## config.mk

```make
export PLATFORM = ihp-sg13g2
export DESIGN_NAME = tick_scheduler
export DESIGN_NICKNAME = d
export VERILOG_FILES = /design/src/rtl/tick_sched_pkg.sv /design/src/rtl/tick_prescaler.sv /design/src/rtl/tick_scheduler.sv
export SDC_FILE = /design/constraint.sdc
export NUM_CORES = 1
export LEC_CHECK = 0
export BUFFER_PORTS_ARGS = -buffer_cell sg13g2_buf_2
export CAP_MARGIN = 25
export CORE_MARGIN = 24
export CORE_UTILIZATION = 60
export DETAILED_ROUTE_END_ITERATION = 10
export PLACE_DENSITY_LB_ADDON = 0.3
export SYNTH_ARGS = -nofsm -noshare
export SYNTH_HDL_FRONTEND = slang
export SYNTH_SLANG_ARGS = --single-unit
```

## constraint.sdc

```tcl
create_clock -name clk -period 1.55 [get_ports clk]
set_clock_uncertainty 0.15 [all_clocks]
set_input_delay 0.2325 -clock clk [delete_from_list [all_inputs] [get_ports clk]]
set_output_delay 0.2325 -clock clk [all_outputs]
set_load 0.01 [all_outputs]
```

## src/rtl/tick_sched_pkg.sv

```systemverilog
// tick_sched_pkg: shared command, mode and channel-state encodings for tick_scheduler
package tick_sched_pkg;
  localparam logic CMD_STOP = 1'b0;
  localparam logic CMD_START = 1'b1;
  localparam logic MODE_ONE_SHOT = 1'b0;
  localparam logic MODE_PERIODIC = 1'b1;
  typedef enum logic {CH_IDLE, CH_RUN} ch_state_t;
endpackage

```

## src/rtl/tick_prescaler.sv

```systemverilog
// tick_prescaler: divides clk by DIVISOR into a 1-cycle tick, parked at 0 while disabled
module tick_prescaler #(
  parameter int DIVISOR = 50_000_000
) (
  input  logic clk,
  input  logic rst_n,
  input  logic en,
  output logic tick
);
  localparam int W = $clog2(DIVISOR);
  logic [W-1:0] cnt;
  always_ff @(posedge clk or negedge rst_n)
    if (!rst_n) cnt <= '0;
    else cnt <= (!en || cnt == W'(DIVISOR - 1)) ? '0 : cnt + 1'b1;
  assign tick = en && cnt == W'(DIVISOR - 1);
endmodule

```

## src/rtl/tick_scheduler.sv

```systemverilog
// tick_scheduler: CHANNELS software timers sharing one prescaled tick
module tick_scheduler
  import tick_sched_pkg::*;
#(
  parameter int DIVISOR = 50_000_000,
  parameter int CHANNELS = 4,
  parameter int CNT_W = 8
) (
  input  logic                                          clk,
  input  logic                                          rst_n,
  input  logic                                          cfg_valid,
  output logic                                          cfg_ready,
  input  logic [(CHANNELS > 1 ? $clog2(CHANNELS) : 1)-1:0] cfg_ch,
  input  logic                                          cfg_cmd,
  input  logic                                          cfg_mode,
  input  logic [CNT_W-1:0]                              cfg_period,
  output logic                                          tick,
  output logic [CHANNELS-1:0]                           busy,
  output logic [CHANNELS-1:0]                           expire
);
  localparam int CH_W = CHANNELS > 1 ? $clog2(CHANNELS) : 1;
  always_ff @(posedge clk or negedge rst_n)
    if (!rst_n) cfg_ready <= 1'b0;
    else cfg_ready <= 1'b1;
  tick_prescaler #(.DIVISOR(DIVISOR)) u_pre (
    .clk  (clk),
    .rst_n(rst_n),
    .en   (|busy),
    .tick (tick)
  );
  for (genvar c = 0; c < CHANNELS; c++) begin : g_ch
    ch_state_t state, state_n;
    logic mode, mode_n, hit, exp_n;
    logic [CNT_W-1:0] period, period_n, rem, rem_n;
    assign hit = cfg_valid && cfg_ready && cfg_ch == CH_W'(c);
    // a config on this channel overrides a coincident tick
    always_comb begin
      state_n = state;
      mode_n = mode;
      period_n = period;
      rem_n = rem;
      exp_n = 1'b0;
      if (hit) begin
        if (cfg_cmd == CMD_START && cfg_period != '0) begin
          state_n = CH_RUN;
          mode_n = cfg_mode;
          period_n = cfg_period;
          rem_n = cfg_period;
        end else begin
          state_n = CH_IDLE;
          rem_n = '0;
        end
      end else if (state == CH_RUN && tick) begin
        if (rem > CNT_W'(1)) rem_n = rem - 1'b1;
        else begin
          exp_n = 1'b1;
          state_n = mode == MODE_PERIODIC ? CH_RUN : CH_IDLE;
          rem_n = mode == MODE_PERIODIC ? period : '0;
        end
      end
    end
    always_ff @(posedge clk or negedge rst_n)
      if (!rst_n) begin
        state <= CH_IDLE;
        mode <= MODE_ONE_SHOT;
        period <= '0;
        rem <= '0;
        expire[c] <= 1'b0;
      end else begin
        state <= state_n;
        mode <= mode_n;
        period <= period_n;
        rem <= rem_n;
        expire[c] <= exp_n;
      end
    assign busy[c] = state == CH_RUN;
  end
endmodule

```

==> results of run 1 <==
-- cell families (layout without fill, tap and decap cells) --
family                 count (synthesis)  after routing  synth area share (%)
AND/OR/NAND/NOR                      311            311                  27.2
AO/OA/AOI/OAI                        119            119                  11.2
flip-flops                           103            103                  47.1
buffers and inverters                 79            189                  7.59
XOR/XNOR                              35             35                  4.75
multiplexers                          12             12                  2.07
other                                  1              1                0.0678
-- worst paths after layout --
path,endpoint,slack [ns],cells after the start
max in group asynchronous,g_ch[2].period[7],0.74,3
max,tick,-0.11,6
min in group clk,g_ch[1].period[5],0.03,3
min,g_ch[1].mode,0.03,1
max reg2reg,g_ch[1].rem[7],0,7
min reg2reg,g_ch[3].period[4],0.13,2
-- state kept, by name (all words and copies together), names as in the netlist --
| register | cells |
|---|---|
| g_ch.state | 4 |
| g_ch.mode | 4 |
| g_ch.rem | 32 |
| expire | 4 |
| cfg_ready | 1 |
| g_ch.period | 32 |
| u_pre.cnt | 26 |
-- report_power, final --
part	internal (mW)	switching [mW]
clock network	0.796	0.663
registers	4.15	0.258
logic	0.465	0.532
-- metrics by stage --
| stage | area [um2] | instances |
|---|---|---|
| global route | 12000 | 770 |
| detailed placement | 11000 | 711 |
| global placement | 11000 | 711 |
| finish | 12000 | 770 |
| CTS | 11700 | 761 |
| floorplan | 10700 | 660 |
-- layout make-up --
cell class | instances | area [um2]
clock buffer | 17 | 392
clock inverter | 9 | 49.0
fill | 788 | 5190
inverter | 17 | 92.5
multi-input combinational | 477 | 4980
sequential | 103 | 5060
tie | 1 | 7.26
timing repair buffer | 146 | 1380
-- cells in the mapped netlist --
cell and instances:
nand4_1 10, buf_8 11, o21ai_1 54, and4_1 5
inv_1 17, nand2_2 3, a21o_1 21, buf_1 28
nand2b_1 8, nor2_1 58, nand3b_1 4, nand2_1 71
mux2_2 2, mux2_1 10, nor3_2 1, or3_1 3
tiehi 1, buf_2 14, nor2b_1 7, and4_2 2
and2_1 15, or2_1 13, nor2_2 1, dfrbpq_1 103
a221oi_1 2, nor3_1 30, or2_2 1, or4_1 9
a22oi_1 16, xnor2_1 23, buf_4 9, a21oi_1 26
nor4_1 14, nor4_2 7, and3_1 17, nand3_1 32
xor2_1 12
-- routing by layer --
| layer | up-vias | part of all wire (%) |
|---|---|---|
| Metal2 | 2490 | 53 |
| Metal5 | - | 0.21 |
| Metal3 | 219 | 40 |
| Metal1 | 2572 | - |
| Metal4 | 8 | 6.9 |
-- timing repair --
item	CTS	global route
pin swaps	8	22
hold endpoints to repair	8	0
setup endpoints to repair	10	62
gates resized for setup	24	33
setup buffers	20	16
hold buffers	4	0
-- worst max-delay path, stage by stage (launching register included) --
cell and delay [ns]:
dfrbpq_2 0.20, nand3_1 0.13, or4_1 0.22, nor2_2 0.08
nand4_1 0.13, nor2_1 0.10, buf_2 0.10
==> impl_results.md, run 1 <==
* Critical path class: flip-flop to output pin
* #FFs+latches synth at approximately 100
* Deepest clock path buffer count at 2
* Total CTS buffers at 17
* Die W at approximately 180 um
* Worst Tran Pin Value at 0.302 ns
* Placed wire-length estimate at 15500 um
* CP Capture Type: output pin
* Slew Viols, Final at 0
* Tcrit/Tclk final at 107%
* Share of cells above drive strength 1 at between 10% and 20%
* Clock transition at path regs at ~0.040 ns
* Global-route wire length before repair at ~34000 um
* Fmax at roughly 600 MHz
* Metal2 WL at roughly 12000 um
* Core Util, Final at approximately 70%
* Mapped Area at ~11000 um2
* Die span in y at around 180 um
* Area grow syn2layout at 11.7%
* I/O Buffers at 24
* Sink Count at roughly 100
* Placement Rows at 34
* Syn nets at 675
* Final min period at roughly 1.7 ns
* H-tree depth at 4
* Distinct cell type count after synthesis at 37
* Metal4 wire length at about 1500 um
* Post-route DRC at 0
* Routed Antenna Nets at 0
* Max IR drop VDD at just under 0.009 V
* Dpl ws at -0.0246 ns
* Critical path launch point type: flip-flop
* Nets at about 780
* Initial antenna violation count at 0
* Reg-to-Reg Start: u_pre.cnt[20]
* Slew margin rel. at 88.0%
* LEAKAGE at 398 nW
* WP data arrival at around 1.3 ns
* Core ar. at 17100 um2
* Post-synthesis sequential area ratio at 47.1%
* Area leader, netlist: dfrbpq_1
* Cells after Synth at 660
* Via count at 5289
* RSZ-0062 raised after global routing: true
* Commonest non-fill, non-tap cell in the layout: dfrbpq_1
* Final Hold Fails at 0
* Setup_tns at -0.110 ns
* Critical Path RT at 1.17 ns
* Gr busiest metal: Metal2
* Worst-Skew Late Latency at 0.33 ns
* Area of the die at between 30000 and 40000 um2
* Pwr/cell area at 574 nW/um2
* Synth area leaders: dfrbpq_1 (47%), nand2_1 (4.8%), o21ai_1 (4.6%)
* Clock root cell: buf_4
* Antenna Cells at 0
* Max-fanout violation count at 1
* Grt ovf at 0
* GR Util Metal2 at 23.2%
* Vias in the first global route at 5090
* Max-cap check violation count at 0
* Worst setup startpoint: u_pre.cnt[20]
* Outcome: finished with violations
* Setup ws final at -0.110 ns
* CTS tree: built
* Vias per inst at around 6.9
* Post-synthesis average cell area at roughly 16 um2
* Ports at 25
* Largest net degree at the start of global routing at 17
* Most frequent cells in the layout: dfrbpq_1 (94), buf_1 (83), nand2_1 (69)
* Metal3 Resource Use GR at roughly 12%
* Total Routing Usage GR at between 8 and 9%
* Worst-path maximum fanout at 3
* Type of the worst min-delay path: input pin to async pin
* Metal3 wire length at around 8600 um
* Failing checks: max-fanout violations, negative setup slack
* GR Layer Usage Metal4 at less than 1%
* GPL Wtd Cong at just under 0.5
* Final Setup Violations at 1
* Total chip power at a little under 7 mW
* Pre-antenna DRT Iters at 5
* WL final at between 20000 and 25000 um
* Initial Utilization at approximately 62%
* Share of the synthesized area in the top cell type at 47.1%
* Yosys warns at 1
* Initial DRC count at ~350
* Tap Count at 0
* Hold_ws at between 0.02 and 0.03 ns
* Wire per inst at 28.2 um
Power figures use the tool's default switching activity.
==> run 2: changes to the inputs <==
--- a/config.mk
+++ b/config.mk
@@ -11,6 +11,7 @@
 export CORE_UTILIZATION = 60
 export DETAILED_ROUTE_END_ITERATION = 10
 export PLACE_DENSITY_LB_ADDON = 0.3
+export SETUP_SLACK_MARGIN = 0.4
 export SYNTH_ARGS = -nofsm -noshare
 export SYNTH_HDL_FRONTEND = slang
 export SYNTH_SLANG_ARGS = --single-unit
==> run 2 against run 1 <==
Against the previous run:
- setup slack worse by 0.17 ns
- sequential power about the same
- first-iteration DRC count up 50%
- fmax down 9.3%
- register-to-register slack worse by 0.23 ns
- count of clock-buffer cells in the layout unchanged
- clock power about the same
- the run still ends with max-fanout violations, negative setup slack unresolved
- highest routed layer unchanged
- critical path depth unchanged
- utilization up 6.1 points
- non-clock buffer count up 44
==> impl_results.md, run 2 (synthesis gave the netlist of run 1 again) <==
* Outcome: finished with violations (unchanged)
* Failing checks: max-fanout violations, negative setup slack (unchanged)
* Final min period at 1.83 ns (was 1.66 ns)
* Tap Count at 0 (unchanged)
* Tcrit/Tclk final at 118% (was 107%)
* Initial Utilization at 62.4% (unchanged)
* Hold_ws at 0.0538 ns (was 0.0273 ns)
* Via count at 5718 (was 5289)
* Die span in y at 182 um (unchanged)
* Initial DRC count at 527 (was 352)
* Area of the die at 33000 um2 (unchanged)
* Grt ovf at 0 (unchanged)
* Commonest non-fill, non-tap cell in the layout: buf_1 (was dfrbpq_1)
* LEAKAGE at 369 nW (was 398 nW)
* Vias per inst at 7.02 (was 6.87)
* Setup_tns at -4.74 ns (was -0.110 ns)
* Placement Rows at 34 (unchanged)
* H-tree depth at 4 (unchanged)
* Clock root cell: buf_4 (unchanged)
* Clock transition at path regs at 0.04 ns (about the same)
* Die W at 182 um (unchanged)
* Critical Path RT at 1.17 ns (about the same)
* Worst-Skew Late Latency at 0.35 ns (was 0.33 ns)
* WL final at 24300 um (was 21700 um)
* Wire per inst at 29.9 um (was 28.2 um)
* Largest regs: g_ch.period x32, g_ch.rem x32, u_pre.cnt x26 (unchanged)
* Pre-antenna DRT Iters at 5 (unchanged)
* CTS tree: built (unchanged)
* Antenna Cells at 0 (unchanged)
* Largest net degree at the start of global routing at 17 (unchanged)
* Max IR drop VDD at 0.0169 V (was 0.00885 V)
* Vias in the first global route at 5365 (was 5090)
* Area grow syn2layout at 21.4% (was 11.7%)
* Post-route DRC at 0 (unchanged)
* Worst-path maximum fanout at 5 (was 3)
* Nets at 822 (was 778)
* Pwr/cell area at 550 nW/um2 (was 574 nW/um2)
* Slew margin rel. at 87.8% (was 88.0%)
* WP data arrival at 1.45 ns (was 1.28 ns)
* Global-route wire length before repair at 35200 um (was 33800 um)
* Critical path class: flip-flop to output pin (unchanged)
* Deepest clock path buffer count at 2 (unchanged)
* Fmax at 546 MHz (was 603 MHz)
* CP Capture Type: output pin (unchanged)
* RSZ-0062 raised after global routing: true (unchanged)
* Final Setup Violations at 63 (was 1)
* Type of the worst min-delay path: input pin to flip-flop (was input pin to async pin)
* Core ar. at 17100 um2 (unchanged)
* Initial antenna violation count at 0 (unchanged)
* Placed wire-length estimate at 15600 um (was 15500 um)
* Most frequent cells in the layout: buf_1 (93), dfrbpq_1 (90), buf_2 (56) (was dfrbpq_1 (94), buf_1 (83), nand2_1 (69))
* Sink Count at 103 (unchanged)
* I/O Buffers at 24 (unchanged)
* Critical path launch point type: flip-flop (unchanged)
* Setup ws final at -0.280 ns (was -0.110 ns)
* Max-cap check violation count at 0 (unchanged)
* CP cell instances: nand3_1 > buf_2 > nor2_2 > nand4_1 > nor2_1 > buf_2 (was nand3_1 > or4_1 > nor2_2 > nand4_1 > nor2_1 > buf_2)
* Slew Viols, Final at 0 (unchanged)
* Max-fanout violation count at 1 (unchanged)
* Share of cells above drive strength 1 at 28.5% (was 16.2%)
* Cell mode on critical path: buf_2
* Cell family with most CP delay: simple AND/OR/NAND/NOR gates (unchanged)
* Total CTS buffers at 17 (unchanged)
* CP Buf/Inv Count at 2 (was 1)
* GPL Wtd Cong at 0.522 (was 0.484)
* Core Util, Final at 75.8% (was 69.7%)
* Routed Antenna Nets at 0 (unchanged)
* Ports at 25 (unchanged)
* Worst Tran Pin Value at 0.305 ns (was 0.302 ns)
* Slowest cell on crit path: dfrbpq_1 (was or4_1)
* Final Hold Fails at 0 (unchanged)
* Total Routing Usage GR at 9.06% (was 8.63%)
* Worst path max stage delay at 0.24 ns (was 0.22 ns)
[run 2: cell types whose count changed in the layout (fill, tap and decap cells not counted), sizes merged]
cell	delta
buf	+43
dlygate4sd3	+1
[run 2: where the power goes]
part | internal (mW) | total (mW) | switching, mW
Clock | 0.798 | 1.47 | 0.675
Combinational | 0.639 | 1.26 | 0.624
Sequential | 4.15 | 4.42 | 0.267
Total | 5.58 | 7.15 | 1.57
[run 2: through the flow]
stage | area, um2 | instances | total power [mW] | worst slack [ns]
after detailed placement | 11200 | 712 | 5.46 | -0.00282
after global routing | 13000 | 814 | 7.41 | -0.409
after floorplan | 11000 | 660 | 5.21 | 0.143
after CTS | 12400 | 792 | 7.02 | -0.167
final | 13000 | 814 | 7.15 | -0.280
after global placement | 11200 | 712 | 5.40 | 0.0219
[run 2: cell type report]
class                      count  area [um2]
multi-input combinational    477        5260
clock inverter                 9        49.0
tie                            1        7.26
fill                         646        4150
sequential                   103        5070
timing repair buffer         190        2130
clock buffer                  17         392
inverter                      17        92.5
[run 2: path summary, 6_finish.rpt]
check / start / to / slack, ns / cells after the start
max: u_pre.cnt[4] / tick / -0.28 / 6
min: cfg_period[5] / g_ch[3].period[5] / 0.05 / 3
max reg2reg: u_pre.cnt[25] / expire[1] / -0.23 / 14
min reg2reg: g_ch[2].period[6] / g_ch[2].period[6] / 0.14 / 2
max in group asynchronous: rst_n / g_ch[2].period[4] / 0.46 / 4
min in group asynchronous: rst_n / g_ch[1].period[6] / 0.36 / 2
[run 2: timing repair]
item	CTS	global route
resized for setup	81	62
setup buffers	49	22
hold buffers	5	0
cloned	0	0
hold endpoints to repair	10	0
pin swaps	41	37
endpoints found under the setup margin	98	109
[run 2: tightest hold or removal path, cell delays in order]
cell     delay (ns)
buf_2          0.07
nand2_1        0.13
o21ai_1        0.08
[run 2: metal layers]
metal	vias up	wire (um)	track usage, %
Metal5	-	38	0
Metal4	10	2470	0.887
Metal3	354	10400	14.2
Metal2	2691	11400	22.2
Metal1	2663	-	-
==> run 3: changes to the inputs <==
--- a/config.mk
+++ b/config.mk
@@ -11,7 +11,7 @@
 export CORE_UTILIZATION = 60
 export DETAILED_ROUTE_END_ITERATION = 10
 export PLACE_DENSITY_LB_ADDON = 0.3
-export SETUP_SLACK_MARGIN = 0.4
+export SETUP_SLACK_MARGIN = 0.2
 export SYNTH_ARGS = -nofsm -noshare
 export SYNTH_HDL_FRONTEND = slang
 export SYNTH_SLANG_ARGS = --single-unit
==> run 3 against run 2 <==
Against the previous run:
- non-clock buffer count decreased by 19
- wire length decreased by 6.0%
- utilization down 2.5 points
- cell count down 1.6%
- the flow still finishes with violations (max-fanout violations, negative setup slack)
- global-route usage is 0.17 points lower
- via count down 3.7%
- power is 1.2% lower
==> impl_results.md, run 3 (synthesis gave the netlist of run 1 again) <==
* Outcome: finished with violations (unchanged)
* Failing checks: max-fanout violations, negative setup slack (unchanged)
* Pwr/cell area at 562 nW/um2 (was 550 nW/um2)
* Initial antenna violation count at 0 (unchanged)
* End of the worst hold path: g_ch[0].state (was g_ch[3].period[5])
* Slowest cell on crit path: or4_1 (was dfrbpq_1)
* RR Endpoint: expire[0] (was expire[1])
* Register area at 5060 um2 (was 5070 um2)
* Sink Count at 103 (unchanged)
* Dpl ws at -0.0207 ns (was -0.00282 ns)
* I/O Buffers at 24 (unchanged)
* Initial Utilization at 62.4% (unchanged)
* RSZ-0062 raised after global routing: true (unchanged)
* H-tree depth at 4 (unchanged)
* Max-fanout violation count at 1 (unchanged)
* HP Start: cfg_ch[0] (was cfg_period[5])
* Fmax at 556 MHz (was 546 MHz)
* Via count at 5505 (was 5718)
* Placed Area at 11000 um2 (was 11200 um2)
* Nets at 803 (was 822)
* Core ar. at 17100 um2 (unchanged)
* Slew margin rel. at 84.6% (was 87.8%)
* Wire per inst at 28.6 um (was 29.9 um)
* Critical Path RT at 1.17 ns (about the same)
* Total CTS buffers at 17 (unchanged)
* Routed Antenna Nets at 0 (unchanged)
* Post-route DRC at 0 (unchanged)
* Most frequent cells in the layout: buf_1 (98), dfrbpq_1 (94), nand2_1 (67) (was buf_1 (93), dfrbpq_1 (90), buf_2 (56))
* Largest regs: g_ch.period x32, g_ch.rem x32, u_pre.cnt x26 (unchanged)
* Clock transition at path regs at 0.04 ns (about the same)
* Metal4 wire length at 2150 um (was 2470 um)
* Slew Viols, Final at 0 (unchanged)
* Cells after DPL at 709 (was 712)
* CP cell instances: nand3_1 > or4_1 > nor2_2 > nand4_1 > nor2_1 > buf_2 (was nand3_1 > buf_2 > nor2_2 > nand4_1 > nor2_1 > buf_2)
* Worst-Skew Late Latency at 0.34 ns (was 0.35 ns)
* Hold path depth at 4 (was 3)
* Tap Count at 0 (unchanged)
* Total chip power at 7.06 mW (was 7.15 mW)
* CP Capture Type: output pin (unchanged)
* Critical path class: flip-flop to output pin (unchanged)
* Setup ws final at -0.247 ns (was -0.280 ns)
* Vias in the first global route at 5356 (was 5365)
* Clock root cell: buf_4 (unchanged)
* Vias per inst at 6.87 (was 7.02)
* Tcrit/Tclk final at 116% (was 118%)
* WP data arrival at 1.41 ns (was 1.45 ns)
* Deepest clock path buffer count at 2 (unchanged)
* Critical path launch point type: flip-flop (unchanged)
* Ports at 25 (unchanged)
* Die span in y at 182 um (unchanged)
* Worst Tran Pin Value at 0.386 ns (was 0.305 ns)
* Final min period at 1.80 ns (was 1.83 ns)
* Total Routing Usage GR at 8.89% (was 9.06%)
* R2r worst-path depth at 12 (was 14)
* Grt ovf at 0 (unchanged)
* Share of cells above drive strength 1 at 24.1% (was 28.5%)
* Type of the worst min-delay path: input pin to flip-flop (unchanged)
* Final Cell Area at 12600 um2 (was 13000 um2)
* Initial DRC count at 486 (was 527)
* Antenna Cells at 0 (unchanged)
* Max-cap check violation count at 0 (unchanged)
* R2R Setup Slk at -0.22 ns (was -0.23 ns)
* Largest net degree at the start of global routing at 17 (unchanged)
* Area of the die at 33000 um2 (unchanged)
* Worst-path maximum fanout at 4 (was 5)
* Global-route wire length before repair at 34700 um (was 35200 um)
* Metal2 WL at 11400 um (about the same)
* LEAKAGE at 375 nW (was 369 nW)
* Placement Rows at 34 (unchanged)
* Non-Filler Instances at 801 (was 814)
* Final Hold Fails at 0 (unchanged)
* Reg-to-Reg Start: u_pre.cnt[19] (was u_pre.cnt[25])
* Max IR drop VDD at 0.0119 V (was 0.0169 V)
* GPL Wtd Cong at 0.502 (was 0.522)
* Area grow syn2layout at 17.4% (was 21.4%)
* WL final at 22900 um (was 24300 um)
* Die W at 182 um (unchanged)
* Area of the multi-input gates at 5240 um2 (was 5260 um2)
* # fillers at 719 (was 646)
* Worst path max stage delay at 0.22 ns (was 0.24 ns)
* CTS tree: built (unchanged)
* Final Setup Violations at 39 (was 63)
* Metal3 wire length at 9220 um (was 10400 um)
* Pre-antenna DRT Iters at 5 (unchanged)
* Commonest non-fill, non-tap cell in the layout: buf_1 (unchanged)
* Placed wire-length estimate at 15000 um (was 15600 um)
-- run 3: worst max-delay path: cells and delay by family, from the launching register on --
family | cells | cell delay (ns)
buffers and inverters | 1 | 0.11
flip-flops | 1 | 0.21
AND/OR/NAND/NOR | 5 | 0.76
-- run 3: layout make-up --
cell class              count  area share [%]
flip-flops and latches    103            40.3
tie cells                   1          0.0577
inverters                  17           0.736
repair buffers            171            13.4
clock inverters             9           0.390
clock buffers              23            3.46
multi-input cells         477            41.7
-- run 3: worst max path at each step --
stage | from | endpoint | slack (ns) | cells after the start
after global routing | u_pre.cnt[19] | tick | -0.32 | 6
after floorplan | u_pre.cnt[8] | g_ch[1].rem[1] | 0.14 | 6
final | u_pre.cnt[19] | tick | -0.25 | 6
after CTS | u_pre.cnt[21] | tick | -0.14 | 6
after detailed placement | u_pre.cnt[19] | g_ch[1].rem[0] | -0.02 | 6
after global placement | u_pre.cnt[19] | tick | 0.004 | 6
-- run 3: metal layers --
layer	GRT usage, %	vias up	share of wire [%]
Metal3	12.8	318	40
Metal5	0	-	0.35
Metal4	0.726	10	9.4
Metal1	-	2626	-
Metal2	23.3	2551	50
-- run 3: where the power goes --
group / switching [mW] / total (mW) / internal, mW
Clock: 0.688 / 1.53 / 0.841
Sequential: 0.264 / 4.40 / 4.14
Combinational: 0.579 / 1.13 / 0.553
Total: 1.53 / 7.06 / 5.53
-- run 3: timing repair --
| action | CTS | global route |
|---|---|---|
| pin swaps | 37 | 53 |
| gates resized for setup | 74 | 37 |
| setup endpoints to repair | 64 | 83 |
| setup buffers | 34 | 21 |
| hold endpoints to repair | 7 | 0 |
| hold buffers | 5 | 0 |
-- run 3: metrics by stage --
stage | utilization (%) | setup TNS [ns] | hold slack, ns
floorplan | - | 0 | 0.109
global placement | 64.0 | 0 | 0.123
detailed placement | 64.0 | -0.0837 | 0.128
CTS | 71.4 | -0.206 | 0.00630
global route | 73.3 | -4.27 | 0.0123
finish | 73.3 | -2.31 | 0.00793
